===== src/rtl/plb_master_pkg.sv =====
`default_nettype none
// ============================================================================
// plb_master_pkg - engine state encoding and fixed PLB field values
// Rev 1.0
// ============================================================================
package plb_master_pkg;

   typedef enum logic [2:0] {
      IDLE    = 3'd0,
      REQ     = 3'd1,
      REARB   = 3'd2,
      RD_DATA = 3'd3,
      WR_DATA = 3'd4,
      DONE    = 3'd5
   } state_t;

   localparam logic [0:3] SZ_SINGLE   = 4'b0000;
   localparam logic [0:3] SZ_DW_BURST = 4'b1011;
   localparam logic [0:1] MSIZE_64    = 2'b10;
   localparam logic [0:7] BE_ALL      = 8'hFF;

   // Oversized requests are trimmed so the beat count always fits the burst limit.
   function automatic logic [4:0] clamp_len(input logic [4:0] len, input logic [4:0] max_len);
      return (len > max_len) ? max_len : len;
   endfunction

endpackage
`default_nettype wire


===== src/rtl/plb_beat_counter.sv =====
`default_nettype none
// ============================================================================
// plb_beat_counter - remaining-beat counter with last / next-to-last flags
// Rev 1.0
// ============================================================================
module plb_beat_counter (
   input  logic       clk,
   input  logic       rst,
   input  logic       i_load,
   input  logic [4:0] i_load_val,
   input  logic       i_dec,
   output logic       o_last,
   output logic       o_two
);

   logic [4:0] r_count;

   always_ff @(posedge clk or posedge rst) begin
      if (rst) begin
         r_count <= 5'd0;
      end else if (i_load) begin
         r_count <= i_load_val;
      end else if (i_dec && (r_count != 5'd0)) begin
         r_count <= r_count - 5'd1;
      end
   end

   assign o_last = (r_count == 5'd1);
   assign o_two  = (r_count == 5'd2);

endmodule
`default_nettype wire


===== src/rtl/plb_master_burst_engine.sv =====
`default_nettype none
// ============================================================================
// plb_master_burst_engine - single-command PLB master: address phase with
// rearbitration/timeout, then beat-counted read or write data phase.  Rev 1.0
// ============================================================================
module plb_master_burst_engine
   import plb_master_pkg::*;
#(
   parameter int         BURST_MAX    = 16,
   parameter logic [0:1] M_PRIORITY   = 2'b00,
   parameter int         ADDR_TIMEOUT = 255
) (
   input  logic        sys_clk_pin,
   input  logic        sys_rst_pin,
   input  logic        cmd_valid,
   output logic        cmd_ready,
   input  logic        cmd_rnw,
   input  logic [0:31] cmd_addr,
   input  logic [0:4]  cmd_len,
   input  logic [0:63] wdata,
   output logic        wdata_ready,
   output logic [0:63] rdata,
   output logic        rdata_valid,
   output logic        done,
   output logic        done_err,
   output logic        M_request,
   output logic        M_RNW,
   output logic        M_busLock,
   output logic        M_abort,
   output logic        M_rdBurst,
   output logic        M_wrBurst,
   output logic [0:31] M_ABus,
   output logic [0:7]  M_BE,
   output logic [0:3]  M_size,
   output logic [0:2]  M_type,
   output logic [0:1]  M_MSize,
   output logic [0:1]  M_priority,
   output logic [0:63] M_wrDBus,
   output logic        M_compress,
   output logic        M_guarded,
   output logic        M_ordered,
   output logic        M_lockErr,
   input  logic        PLB_MAddrAck,
   input  logic        PLB_MRearbitrate,
   input  logic        PLB_MRdDAck,
   input  logic        PLB_MWrDAck,
   input  logic        PLB_MRdBTerm,
   input  logic        PLB_MWrBTerm,
   input  logic        PLB_MErr,
   input  logic        PLB_MBusy,
   input  logic [0:63] PLB_MRdDBus,
   input  logic [0:3]  PLB_MRdWdAddr,
   input  logic [0:1]  PLB_MSSize
);

   localparam int         TO_W    = $clog2(ADDR_TIMEOUT + 1);
   localparam logic [4:0] MAX_LEN = 5'(BURST_MAX - 1);

   state_t          r_state, w_next;
   logic            r_rnw;
   logic [0:31]     r_addr;
   logic [4:0]      r_len;
   logic [TO_W-1:0] r_to_cnt;
   logic            r_err;

   logic        r_cmd_ready, r_rdata_valid, r_done, r_done_err;
   logic [0:63] r_rdata;
   logic        r_m_request, r_m_rnw, r_m_rd_burst, r_m_wr_burst;
   logic [0:31] r_m_abus;
   logic [0:7]  r_m_be;
   logic [0:3]  r_m_size;
   logic [0:1]  r_m_msize, r_m_priority;

   logic        w_accept, w_rd_ack, w_wr_ack, w_timeout, w_err_next;
   logic        w_last, w_two, w_in_req, w_burst, w_eff_rnw;
   logic [0:31] w_eff_addr;
   logic [4:0]  w_cmd_len, w_eff_len;
   logic        w_unused;

   assign w_cmd_len  = clamp_len(cmd_len, MAX_LEN);
   assign w_accept   = (r_state == IDLE) && cmd_valid;
   assign w_rd_ack   = (r_state == RD_DATA) && PLB_MRdDAck;
   assign w_wr_ack   = (r_state == WR_DATA) && PLB_MWrDAck;
   assign w_timeout  = (r_state == REQ) && !PLB_MAddrAck && (r_to_cnt == TO_W'(ADDR_TIMEOUT - 1));
   assign w_err_next = r_err || w_timeout ||
                       (PLB_MErr && ((r_state == REQ) || (r_state == RD_DATA) || (r_state == WR_DATA)));

   // Entering REQ straight from IDLE must present the command before it is latched.
   assign w_eff_rnw  = w_accept ? cmd_rnw   : r_rnw;
   assign w_eff_addr = w_accept ? cmd_addr  : r_addr;
   assign w_eff_len  = w_accept ? w_cmd_len : r_len;
   assign w_in_req   = (w_next == REQ);
   assign w_burst    = (w_eff_len != 5'd0);

   plb_beat_counter u_beats (
      .clk        (sys_clk_pin),
      .rst        (sys_rst_pin),
      .i_load     (w_accept),
      .i_load_val (w_cmd_len + 5'd1),
      .i_dec      (w_rd_ack || w_wr_ack),
      .o_last     (w_last),
      .o_two      (w_two)
   );

   always_ff @(posedge sys_clk_pin or posedge sys_rst_pin) begin
      if (sys_rst_pin) r_state <= IDLE;
      else             r_state <= w_next;
   end

   always_comb begin
      w_next = r_state;
      case (r_state)
         IDLE:    if (cmd_valid) w_next = REQ;
         REQ: begin
            if (PLB_MAddrAck)          w_next = r_rnw ? RD_DATA : WR_DATA;
            else if (w_timeout)        w_next = DONE;
            else if (PLB_MRearbitrate) w_next = REARB;
         end
         REARB:   w_next = REQ;
         RD_DATA: if (PLB_MRdDAck && w_last) w_next = DONE;
         WR_DATA: if (PLB_MWrDAck && w_last) w_next = DONE;
         DONE:    w_next = IDLE;
         default: w_next = IDLE;
      endcase
   end

   always_ff @(posedge sys_clk_pin or posedge sys_rst_pin) begin
      if (sys_rst_pin) begin
         r_rnw         <= 1'b0;
         r_addr        <= '0;
         r_len         <= '0;
         r_to_cnt      <= '0;
         r_err         <= 1'b0;
         r_cmd_ready   <= 1'b1;
         r_rdata       <= '0;
         r_rdata_valid <= 1'b0;
         r_done        <= 1'b0;
         r_done_err    <= 1'b0;
         r_m_request   <= 1'b0;
         r_m_rnw       <= 1'b0;
         r_m_rd_burst  <= 1'b0;
         r_m_wr_burst  <= 1'b0;
         r_m_abus      <= '0;
         r_m_be        <= '0;
         r_m_size      <= '0;
         r_m_msize     <= '0;
         r_m_priority  <= '0;
      end else begin
         if (w_accept) begin
            r_rnw    <= cmd_rnw;
            r_addr   <= cmd_addr;
            r_len    <= w_cmd_len;
            r_to_cnt <= '0;
         end else if (r_state == REQ) begin
            r_to_cnt <= r_to_cnt + TO_W'(1);
         end
         r_err         <= (r_state == DONE) ? 1'b0 : w_err_next;
         r_cmd_ready   <= (w_next == IDLE);
         r_done        <= (w_next == DONE);
         r_done_err    <= (w_next == DONE) && w_err_next;
         r_rdata_valid <= w_rd_ack;
         if (w_rd_ack) r_rdata <= PLB_MRdDBus;

         r_m_request  <= w_in_req;
         r_m_rnw      <= w_in_req && w_eff_rnw;
         r_m_abus     <= w_in_req ? w_eff_addr : '0;
         r_m_be       <= w_in_req ? BE_ALL : '0;
         r_m_msize    <= w_in_req ? MSIZE_64 : '0;
         r_m_priority <= w_in_req ? M_PRIORITY : '0;
         r_m_size     <= !w_in_req ? SZ_SINGLE : (w_burst ? SZ_DW_BURST : SZ_SINGLE);

         // Burst drops on the ack leaving one beat, on BTerm, or on leaving the data phase.
         if (w_in_req)
            r_m_rd_burst <= w_eff_rnw && w_burst;
         else if ((w_next != RD_DATA) || (w_rd_ack && w_two) || ((r_state == RD_DATA) && PLB_MRdBTerm))
            r_m_rd_burst <= 1'b0;

         if (w_in_req)
            r_m_wr_burst <= !w_eff_rnw && w_burst;
         else if ((w_next != WR_DATA) || (w_wr_ack && w_two) || ((r_state == WR_DATA) && PLB_MWrBTerm))
            r_m_wr_burst <= 1'b0;
      end
   end

   assign cmd_ready   = r_cmd_ready;
   assign rdata       = r_rdata;
   assign rdata_valid = r_rdata_valid;
   assign done        = r_done;
   assign done_err    = r_done_err;
   assign M_request   = r_m_request;
   assign M_RNW       = r_m_rnw;
   assign M_rdBurst   = r_m_rd_burst;
   assign M_wrBurst   = r_m_wr_burst;
   assign M_ABus      = r_m_abus;
   assign M_BE        = r_m_be;
   assign M_size      = r_m_size;
   assign M_MSize     = r_m_msize;
   assign M_priority  = r_m_priority;
   assign M_type      = 3'b000;
   assign M_busLock   = 1'b0;
   assign M_abort     = 1'b0;
   assign M_compress  = 1'b0;
   assign M_guarded   = 1'b0;
   assign M_ordered   = 1'b0;
   assign M_lockErr   = 1'b0;

   assign wdata_ready = w_wr_ack;
   assign M_wrDBus    = (r_state == WR_DATA) ? wdata : '0;

   assign w_unused = &{1'b0, PLB_MBusy, PLB_MRdWdAddr, PLB_MSSize};

endmodule
`default_nettype wire


===== config.mk =====
export PLATFORM = asap7
export DESIGN_NAME = plb_master_burst_engine
export DESIGN_NICKNAME = d
export VERILOG_FILES = /design/src/rtl/plb_master_pkg.sv /design/src/rtl/plb_beat_counter.sv /design/src/rtl/plb_master_burst_engine.sv
export SDC_FILE = /design/constraint.sdc
export NUM_CORES = 1
export LEC_CHECK = 0
export BUFFER_PORTS_ARGS = -buffer_cell BUFx2_ASAP7_75t_R
export CORE_UTILIZATION = 38
export CORNER = TC
export CTS_CLUSTER_DIAMETER = 8
export DETAILED_ROUTE_END_ITERATION = 10
export PLACE_DENSITY = 0.66
export SKIP_CTS_REPAIR_TIMING = 1
export SLEW_MARGIN = 20
export SYNTH_ARGS = -nofsm -noshare
export SYNTH_HDL_FRONTEND = slang
export SYNTH_SLANG_ARGS = --single-unit

===== constraint.sdc =====
# times in ps, capacitances in fF
create_clock -name sys_clk_pin -period 1260 [get_ports sys_clk_pin]
set_input_delay 126 -clock sys_clk_pin [delete_from_list [all_inputs] [get_ports sys_clk_pin]]
set_output_delay 126 -clock sys_clk_pin [all_outputs]
set_load 1 [all_outputs]

==> results of run 1 <==
## layout make-up
type,count,area (um2)
Clock inverter,15,4.010
Tap cell,124,3.616
Timing Repair Buffer,368,28.75
Inverter,127,5.657
Fill cell,1500,132.0
Multi-Input combinational cell,402,38.26
Clock buffer,17,3.368
Sequential cell,160,60.65
Tie cell,173,7.567
## cells in the mapped netlist
master,instances
OA21x2,68
AND2x2,35
TIEHIx1,1
XNOR2x2,3
AND3x4,1
BUFx12f,1
DFFASRHQNx1,160
AO21x1,44
OR2x2,2
NAND2x1,10
BUFx6f,2
AOI21x1,6
AOI221x1,1
AND3x1,82
AND2x4,9
TIELOx1,1
XOR2x2,4
OR3x1,69
AND4x1,8
OAI21x1,5
INVx1,126
BUFx3,1
OR4x1,6
BUFx2,69
NOR2x1,39
OR5x1,4
OA211x2,5
AO22x1,1
INVx3,1
## power by group through the flow
stage | Sequential, mW | Clock, mW | Combinational, mW
5_1_grt | 0.281 | 0.152 | 0.378
2_1_floorplan | 0.279 | 0 | 0.269
3_5_place_dp | 0.282 | 0 | 0.353
3_3_place_gp | 0.281 | 0 | 0.352
6_report | 0.277 | 0.145 | 0.359
4_1_cts | 0.278 | 0.147 | 0.354
## flip-flops by register name (all words and copies together), names as in the netlist, 3 cells and up
name             flops
M_ABus              32
r_addr              32
r_len                5
r_state              3
r_to_cnt             8
rdata               64
u_beats.r_count      5
## logic make-up (layout without fill, tap and decap cells)
| group | count (synthesis) | in the layout | synth area share |
|---|---|---|---|
| AOI/OAI and AO/OA | 130 | 130 | 0.1178 |
| and+or+nand+nor | 265 | 265 | 0.2190 |
| DFF | 160 | 160 | 0.5501 |
| buffers and inverters | 200 | 527 | 0.1021 |
| other | 2 | 173 | 0.0007934 |
| xor gates and xnor gates | 7 | 7 | 0.01018 |
## how the worst max path moves through the flow
stage,startpoint,to,slack (ps),depth (start not counted)
finish,r_state[1],wdata_ready,753,3
floorplan,sys_rst_pin,cmd_ready,526,1
global placement,cmd_valid,M_wrBurst,737,8
detailed placement,cmd_valid,M_rdBurst,735,8
CTS,r_state[1],wdata_ready,757,3
global route,r_state[1],wdata_ready,739,3
## through the flow
step | worst slack, ps | util
after floorplan | 525.7 | -
after global placement | 737.4 | 0.5005
after detailed placement | 735.2 | 0.5005
after CTS | 756.7 | 0.5265
after global routing | 739.3 | 0.5351
final | 753.3 | 0.5351
## worst register-to-register path, delay by kind of cell, from the launching register on
family | cells | stage delay [ps]
flip-flops | 1 | 83
AND/OR/NAND/NOR | 4 | 204
buffers and inverters | 1 | 90
AO/OA/AOI/OAI | 2 | 70
## per-layer routing
metal | share of wire | routed length [um]
M7 | 0 | 0
M5 | 0.075 | 213
M2 | 0.39 | 1098
M4 | 0.13 | 366
M6 | 0 | 0
M3 | 0.41 | 1166
==> results.toml, run 1 <==
[die]
fp.dieW_um = 19.03
dieHeight_um = 19.03
core_area_um2 = 283.8
dieArea_um2 = 362.3
io_pins = 377
rows = 62
start_util = 0.3884

[pwr]
power.internal_uw = 495.0
leakage_nw = 109.6
pwr_density_cell_nw_per_um2 = 5141
swShare = 0.3658
pwr-share-comb = 0.459
ir_drop_v = 0.001796
power_uw = 780.8
p_sw_uw = 285.7
clockPowerShare = 0.185
pwr-share-seq = 0.355

[sta]
period_needed_ps = 506.7
worstMarginPinSlew_ps = 219.6
rsz0062_at_grt = "no"
clock_skew_ps = 8.130
timing_hold_violations_final = 0
setup_viol = 0
hold-worst-slack_ps = 47.48
max_freq_ghz = 1.974
maxSlewHeadroom = 0.3138
setup_tns_ps = 0
finalMaxSlewViolations = 0
finalCritPeriodShare = 0.4021

[cells_and_area]
n_antenna_cell = 0
finalNetCount = 1432
drive_gt1_frac = 0.4208
final_cell_area_um2 = 151.9
areaGrowthSynthToFinish_pct = 37.75
final_cell_mix = "BUFx2 (356), DFFASRHQNx1 (160), TIEHIx1 (160)"
final_common_cell = "BUFx2"
final_cells = 1386

[clocking]
cts_sinks = 160
cts_root_buffer = "BUFx4"
clk_pin_slew_ps = 19
cts_tree = "done"
insertion_delay_ps = 87
cts_buffers = 17
cts_max_level = 4
clock_path_buffers = 2

[drt]
ant_nets = 0
totalWireLength_mm = 2.845
drt-initial-drc-count = 284
first_pass_iters = 4
vias_per_cell = 6.374
drc = 0
vias = 8834
avgRoutedWirePerCell_um = 2.053

[setup_path]
crit_family = "simple AND/OR/NAND/NOR gates"
cpMaxStageDelayCell = "AND2x2"
reg2reg_slack_ps = 793
r2r_end = "M_rdBurst"
worstPathRequired_ps = 1134
max_stage_delay_ps = 114
end_kind = "output port"
setup.worst_path.class = "reg -> out"
worst-path-max-fanout = 66
crit_arrival_ps = 381
crit_chain = "AND2x2 -> AND3x1 -> BUFx2"
rr_worst_depth = 7
startpoint_type = "register"
crit_buf_inv = 1
r2r-start = "r_state[1]"

[yosys]
syn-cell-area_um2 = 110.3
yosysUniqueCellTypes = 29
synth_top_cell_by_area = "DFFASRHQNx1"
synth_top_area_share = 0.5501
ys_seq_elements = 160
synth_area_leaders = "DFFASRHQNx1 (55%), AND3x1 (6.5%), OA21x2 (6.3%)"
avgSynthCellArea_um2 = 0.1443
synth_cells = 764
ys_seq_area_frac = 0.5501
ys_warn_count = 1

[grt]
grt_max_degree = 88
m2_usage = 0.2260
grtUsagem3 = 0.1515
grt_pass1_wl_mm = 4.257
grt.total_usage = 0.09206
grt.busiest_layer = "M2"
grt-ovfl-total = 0
grtUsagem4 = 0.03991
grt_pass1_vias = 7927

[place]
placed_cells = 1346
gp_congestion = 0.5994
post_dp_cell_area_um2 = 142.1
port_buffers = 356
dpl.hpwl_mm = 2.066

[outcome]
status = "completed"

[job]
max_cap_viol_count = 0

[worst_hold_path]
holdCritPathClass = "in -> async"
Power figures use the tool's default switching activity.
==> run 2, diff against run 1 <==
--- a/config.mk
+++ b/config.mk
@@ -5,12 +5,13 @@
 export SDC_FILE = /design/constraint.sdc
 export NUM_CORES = 1
 export LEC_CHECK = 0
+export ABC_AREA = 1
 export BUFFER_PORTS_ARGS = -buffer_cell BUFx2_ASAP7_75t_R
 export CORE_UTILIZATION = 38
 export CORNER = TC
 export CTS_CLUSTER_DIAMETER = 8
 export DETAILED_ROUTE_END_ITERATION = 10
-export PLACE_DENSITY = 0.66
+export PLACE_DENSITY = 0.68
 export SKIP_CTS_REPAIR_TIMING = 1
 export SLEW_MARGIN = 20
 export SYNTH_ARGS = -nofsm -noshare
==> constraint.sdc (replaced) <==
# times in ps, capacitances in fF
create_clock -name sys_clk_pin -period 436 [get_ports sys_clk_pin]
set_input_delay 43.6 -clock sys_clk_pin [delete_from_list [all_inputs] [get_ports sys_clk_pin]]
set_output_delay 43.6 -clock sys_clk_pin [all_outputs]
set_load 1 [all_outputs]
==> results.toml, run 2 <==
[outcome]
status = "completed"

[sta]
clock_skew_ps = 6.936
maxSlewHeadroom = 0.3187
period_needed_ps = 424.5
worstMarginPinSlew_ps = 218.0
max_freq_ghz = 2.356
finalMaxSlewViolations = 0
setup_viol = 0
timing_hold_violations_final = 0
setup_slack_ps = 11.54
setup_tns_ps = 0
finalCritPeriodShare = 0.9735
rsz0062_at_grt = "no"
hold-worst-slack_ps = 2.685

[drt]
totalWireLength_mm = 3.019
vias = 9868
avgRoutedWirePerCell_um = 1.869
first_pass_iters = 4
ant_nets = 0
drt-initial-drc-count = 265
vias_per_cell = 6.110
drc = 0

[pwr]
ir_drop_v = 0.005066
pwr-share-comb = 0.501
swShare = 0.3933
p_sw_uw = 898.3
leakage_nw = 117.5
power.internal_mw = 1.386
pwr-share-seq = 0.328
power_mw = 2.284
pwr_density_cell_nw_per_um2 = 13780
clockPowerShare = 0.170

[yosys]
ys_seq_area_frac = 0.5075
synth_top_cell_by_area = "DFFASRHQNx1"
syn-cell-area_um2 = 119.5
synth.most_common_cell = "INVx1"
synth_cells = 884
ys.flop_type = "DFFASRHQNx1"
postSynth.asyncResetShare = 1.000
synth_area_leaders = "DFFASRHQNx1 (51%), INVx1 (7.5%), AO21x1 (5.7%)"
synth_top_area_share = 0.5075
yosysUniqueCellTypes = 30
ys_seq_elements = 160
synth_common_cells = "INVx1 (205), DFFASRHQNx1 (160), AO21x1 (78)"
avgSynthCellArea_um2 = 0.1352
ys_warn_count = 1

[setup_path]
worst-path-max-fanout = 65
max_stage_delay_ps = 98
r2r-start = "r_state[1]"
setup.worst_path.class = "reg -> out"
startpoint_type = "register"
worstPathRequired_ps = 392
reg2reg_slack_ps = 64
crit_cells = 4
cp-startpoint = "r_state[2]"
crit_arrival_ps = 381
crit_chain = "INVx2 -> BUFx4 -> AND4x1 -> BUFx2"
rr_worst_depth = 8
cpMaxStageDelayCell = "DFFASRHQNx1"
end_kind = "output port"
crit_family = "buffers and inverters"
crit_buf_inv = 3
endpoint = "M_wrDBus[2]"
r2r_end = "M_ABus[23]"

[cells_and_area]
final_common_cell = "BUFx2"
n_antenna_cell = 0
drive_gt1_frac = 0.4310
final_cell_mix = "BUFx2 (463), INVx1 (203), DFFASRHQNx1 (160), TIEHIx1 (160), AO21x1 (78)"
final_cell_area_um2 = 165.7
postLayoutCoreUtil = 0.5348
largest_reg_flops = 64
final_cells = 1615
areaGrowthSynthToFinish_pct = 38.67
finalNetCount = 1655

[grt]
grt-ovfl-total = 0
grt_max_degree = 68
grt_pass1_wl_mm = 4.483
grt_pass1_vias = 8770
grt.total_usage = 0.08960

[clocking]
cts_tree = "done"
insertion_delay_ps = 86
clk_pin_slew_ps = 18
cts_root_buffer = "BUFx4"
cts_max_level = 4
cts_sinks = 160
clock_path_buffers = 2
cts_buffers = 17

[place]
port_buffers = 356
dp_slack_ps = 74.96
post_dp_cell_area_um2 = 151.9
gp_congestion = 0.5901
dpl.hpwl_mm = 2.185
placed_cells = 1476

[die]
fp.dieW_um = 19.73
io_pins = 377
start_util = 0.3856
rows = 65
dieHeight_um = 19.73
dieArea_um2 = 389.4
core_area_um2 = 309.9

[worst_hold_path]
holdCritPathClass = "in -> async"

[job]
max_cap_viol_count = 0
-- run 2: area by class of cell --
cell class	count	area (um2)
clock buffer	19	3.718
fill	1600	144.2
tap	130	3.791
clock inverter	13	2.318
multi-input combinational	432	43.03
sequential	160	60.65
tie	173	7.567
inverter	210	9.346
timing repair buffer	478	35.31
-- run 2: cells by family after synthesis --
group / count (synthesis) / share of synthesized area
buffers and inverters: 290 / 0.1318
AND/OR/NAND/NOR: 281 / 0.2361
flip-flops: 160 / 0.5075
AO/OA/AOI/OAI: 148 / 0.1199
XOR/XNOR: 3 / 0.004026
other: 2 / 0.0007320
-- run 2: worst reg2reg max path, stage delays in order, from the launching register on --
cell	delay (ps)
DFFASRHQNx1	94
INVx1	39
NOR3x1	44
NAND2x1	22
AO21x1	24
AND2x2	32
NAND2x2	15
BUFx6f	28
NOR2x2	51
-- run 2: power groups by stage --
stage	clock (mW)	combinational (mW)	sequential (mW)
after floorplan	0	0.886	0.747
after global placement	0	1.12	0.758
after detailed placement	0	1.13	0.761
after CTS	0.397	1.13	0.751
after global routing	0.409	1.20	0.760
final	0.389	1.15	0.750
-- run 2: worst min path at each step --
stage / slack (ps) / end / depth (start not counted) / from
2_1_floorplan: 52 / r_rnw / 2 / cmd_rnw
3_3_place_gp: 55 / r_len[0] / 1 / r_len[0]
3_5_place_dp: 55 / r_len[0] / 1 / r_len[0]
4_1_cts: -26 / r_rnw / 3 / cmd_rnw
5_1_grt: -1 / rdata[37] / 4 / PLB_MRdDBus[37]
6_report: 3 / rdata[46] / 3 / sys_rst_pin
-- run 2: layer usage --
layer	GRT usage	wire (um)	vias up
M7	0	1	-
M6	0	0	2
M5	0.04053	242	2
M4	0.03567	389	273
M3	0.1625	1325	780
M2	0.2057	1061	5071
M1	-	-	3740
==> run 3, diff against run 2 <==
--- a/config.mk
+++ b/config.mk
@@ -6,12 +6,11 @@
 export NUM_CORES = 1
 export LEC_CHECK = 0
 export ABC_AREA = 1
-export BUFFER_PORTS_ARGS = -buffer_cell BUFx2_ASAP7_75t_R
 export CORE_UTILIZATION = 38
 export CORNER = TC
 export CTS_CLUSTER_DIAMETER = 8
 export DETAILED_ROUTE_END_ITERATION = 10
-export PLACE_DENSITY = 0.68
+export DONT_BUFFER_PORTS = 1
 export SKIP_CTS_REPAIR_TIMING = 1
 export SLEW_MARGIN = 20
 export SYNTH_ARGS = -nofsm -noshare
==> constraint.sdc (replaced) <==
# times in ps, capacitances in fF
create_clock -name sys_clk_pin -period 436 [get_ports sys_clk_pin]
set_input_delay 87.2 -clock sys_clk_pin [delete_from_list [all_inputs] [get_ports sys_clk_pin]]
set_output_delay 87.2 -clock sys_clk_pin [all_outputs]
set_load 1 [all_outputs]
==> results.toml, run 3 (same netlist as run 2, synthesis figures left out) <==
[cells_and_area]
final_common_cell = "INVx1"
drive_gt1_frac = 0.1724
final_cell_area_um2 = 131.3
postLayoutCoreUtil = 0.4237
finalNetCount = 1191
areaGrowthSynthToFinish_pct = 9.858
final_cell_mix = "INVx1 (203), DFFASRHQNx1 (160), TIEHIx1 (160)"
n_antenna_cell = 0
fillers = 1581
largest_reg_flops = 64

[clocking]
cts_buffers = 17
cts_sinks = 160
insertion_delay_ps = 85
clk_pin_slew_ps = 17
cts_tree = "done"
clock_path_buffers = 2
cts_root_buffer = "BUFx4"
cts_max_level = 4

[sta]
finalMaxSlewViolations = 0
max_freq_ghz = 2.394
clock_skew_ps = 6.373
worstMarginPinSlew_ps = 212.8
rsz0062_at_grt = "no"
setup_slack_ps = 18.33
setup_viol = 0
timing_hold_violations_final = 0
period_needed_ps = 417.7
setup_tns_ps = 0
finalCritPeriodShare = 0.9580
maxSlewHeadroom = 0.3351

[pwr]
ir_drop_v = 0.004952
pwr_density_cell_nw_per_um2 = 15460
leakage_nw = 79.52

[drt]
m2_length_um = 963
avgRoutedWirePerCell_um = 2.251
first_pass_iters = 3
dr_wl_m4_um = 339
vias = 7684
drt-initial-drc-count = 257
m3WireLength_mm = 1.022
drc = 0
ant_nets = 0
vias_per_cell = 6.676
totalWireLength_mm = 2.591

[place]
post_dp_cell_area_um2 = 125.7
dp_slack_ps = 59.83
dpl.hpwl_mm = 1.893
port_buffers = 0
gp_congestion = 0.5727

[die]
dieArea_um2 = 389.4
dieHeight_um = 19.73
fp.dieW_um = 19.73
rows = 65
core_area_um2 = 309.9
io_pins = 377
start_util = 0.3856

[setup_path]
reg2reg_slack_ps = 55
r2r_end = "M_ABus[8]"
setup.worst_path.class = "reg -> out"
startpoint_type = "register"
end_kind = "output port"
worst-path-max-fanout = 65
r2r-start = "r_state[1]"
crit_arrival_ps = 330
worstPathRequired_ps = 349
rr_worst_depth = 8

[grt]
grt_pass1_wl_mm = 3.941
grt-ovfl-total = 0
grt.total_usage = 0.07978
grt_pass1_vias = 7219
grt_max_degree = 67

[worst_hold_path]
holdCritPathClass = "in -> reg"
min_path_cells = 2
holdPathEnd = "r_rnw"
hold_start = "cmd_rnw"

[outcome]
status = "completed"

[job]
max_cap_viol_count = 0
==> run 3: changes by cell type in the layout (fill, tap and decap cells not counted), sizes merged <==
cell,delta
BUF,-463
CKINVDC,-2
INV,+1
==> run 3: final cells by class <==
cell class | count | area [um2] | area share
multi-input combinational | 432 | 43.03 | 0.3277
tie | 173 | 7.567 | 0.05763
inverter | 210 | 9.346 | 0.07118
sequential | 160 | 60.65 | 0.4620
clock inverter | 12 | 1.648 | 0.01255
tap | 130 | 3.791 | 0.02887
clock buffer | 20 | 3.689 | 0.02810
timing repair buffer | 14 | 1.575 | 0.01199
==> run 3: power breakdown <==
group	switching (mW)	total [mW]	leakage, nW	internal, mW
sequential	0.0687	0.747	25.8	0.678
combinational	0.569	0.911	46.8	0.342
clock	0.183	0.372	6.94	0.189
total	0.821	2.03	79.5	1.21
==> run 3: stage by stage <==
step           instances  hold slack, ps  power [mW]
2_1_floorplan       1055           53.37       1.633
3_5_place_dp        1116           55.21       1.671
3_3_place_gp        1116           55.07       1.663
5_1_grt             1151           2.415       2.120
6_report            1151           8.692       2.030
4_1_cts             1148           4.245       2.045
==> run 3: worst max path at each step <==
stage | startpoint | endpoint | depth (start not counted)
3_5_place_dp | r_state[1] | M_ABus[10] | 8
4_1_cts | r_state[2] | M_wrDBus[36] | 3
2_1_floorplan | sys_rst_pin | cmd_ready | 1
6_report | r_state[1] | M_wrDBus[5] | 2
5_1_grt | r_state[1] | M_wrDBus[36] | 2
3_3_place_gp | r_state[1] | M_ABus[12] | 8
==> run 3: layer usage <==
metal,part of all wire,track usage,vias to the layer above
M3,0.39,0.1297,559
M5,0.10,0.04305,0
M7,0,0,-
M6,0,0,0
M4,0.13,0.04243,269
M2,0.37,0.1852,4044
M1,-,-,2812
==> run 3: worst max-delay path: stages (launching register included) <==
cell         delay, ps
DFFASRHQNx1         93
BUFx3               79
AND4x1              54
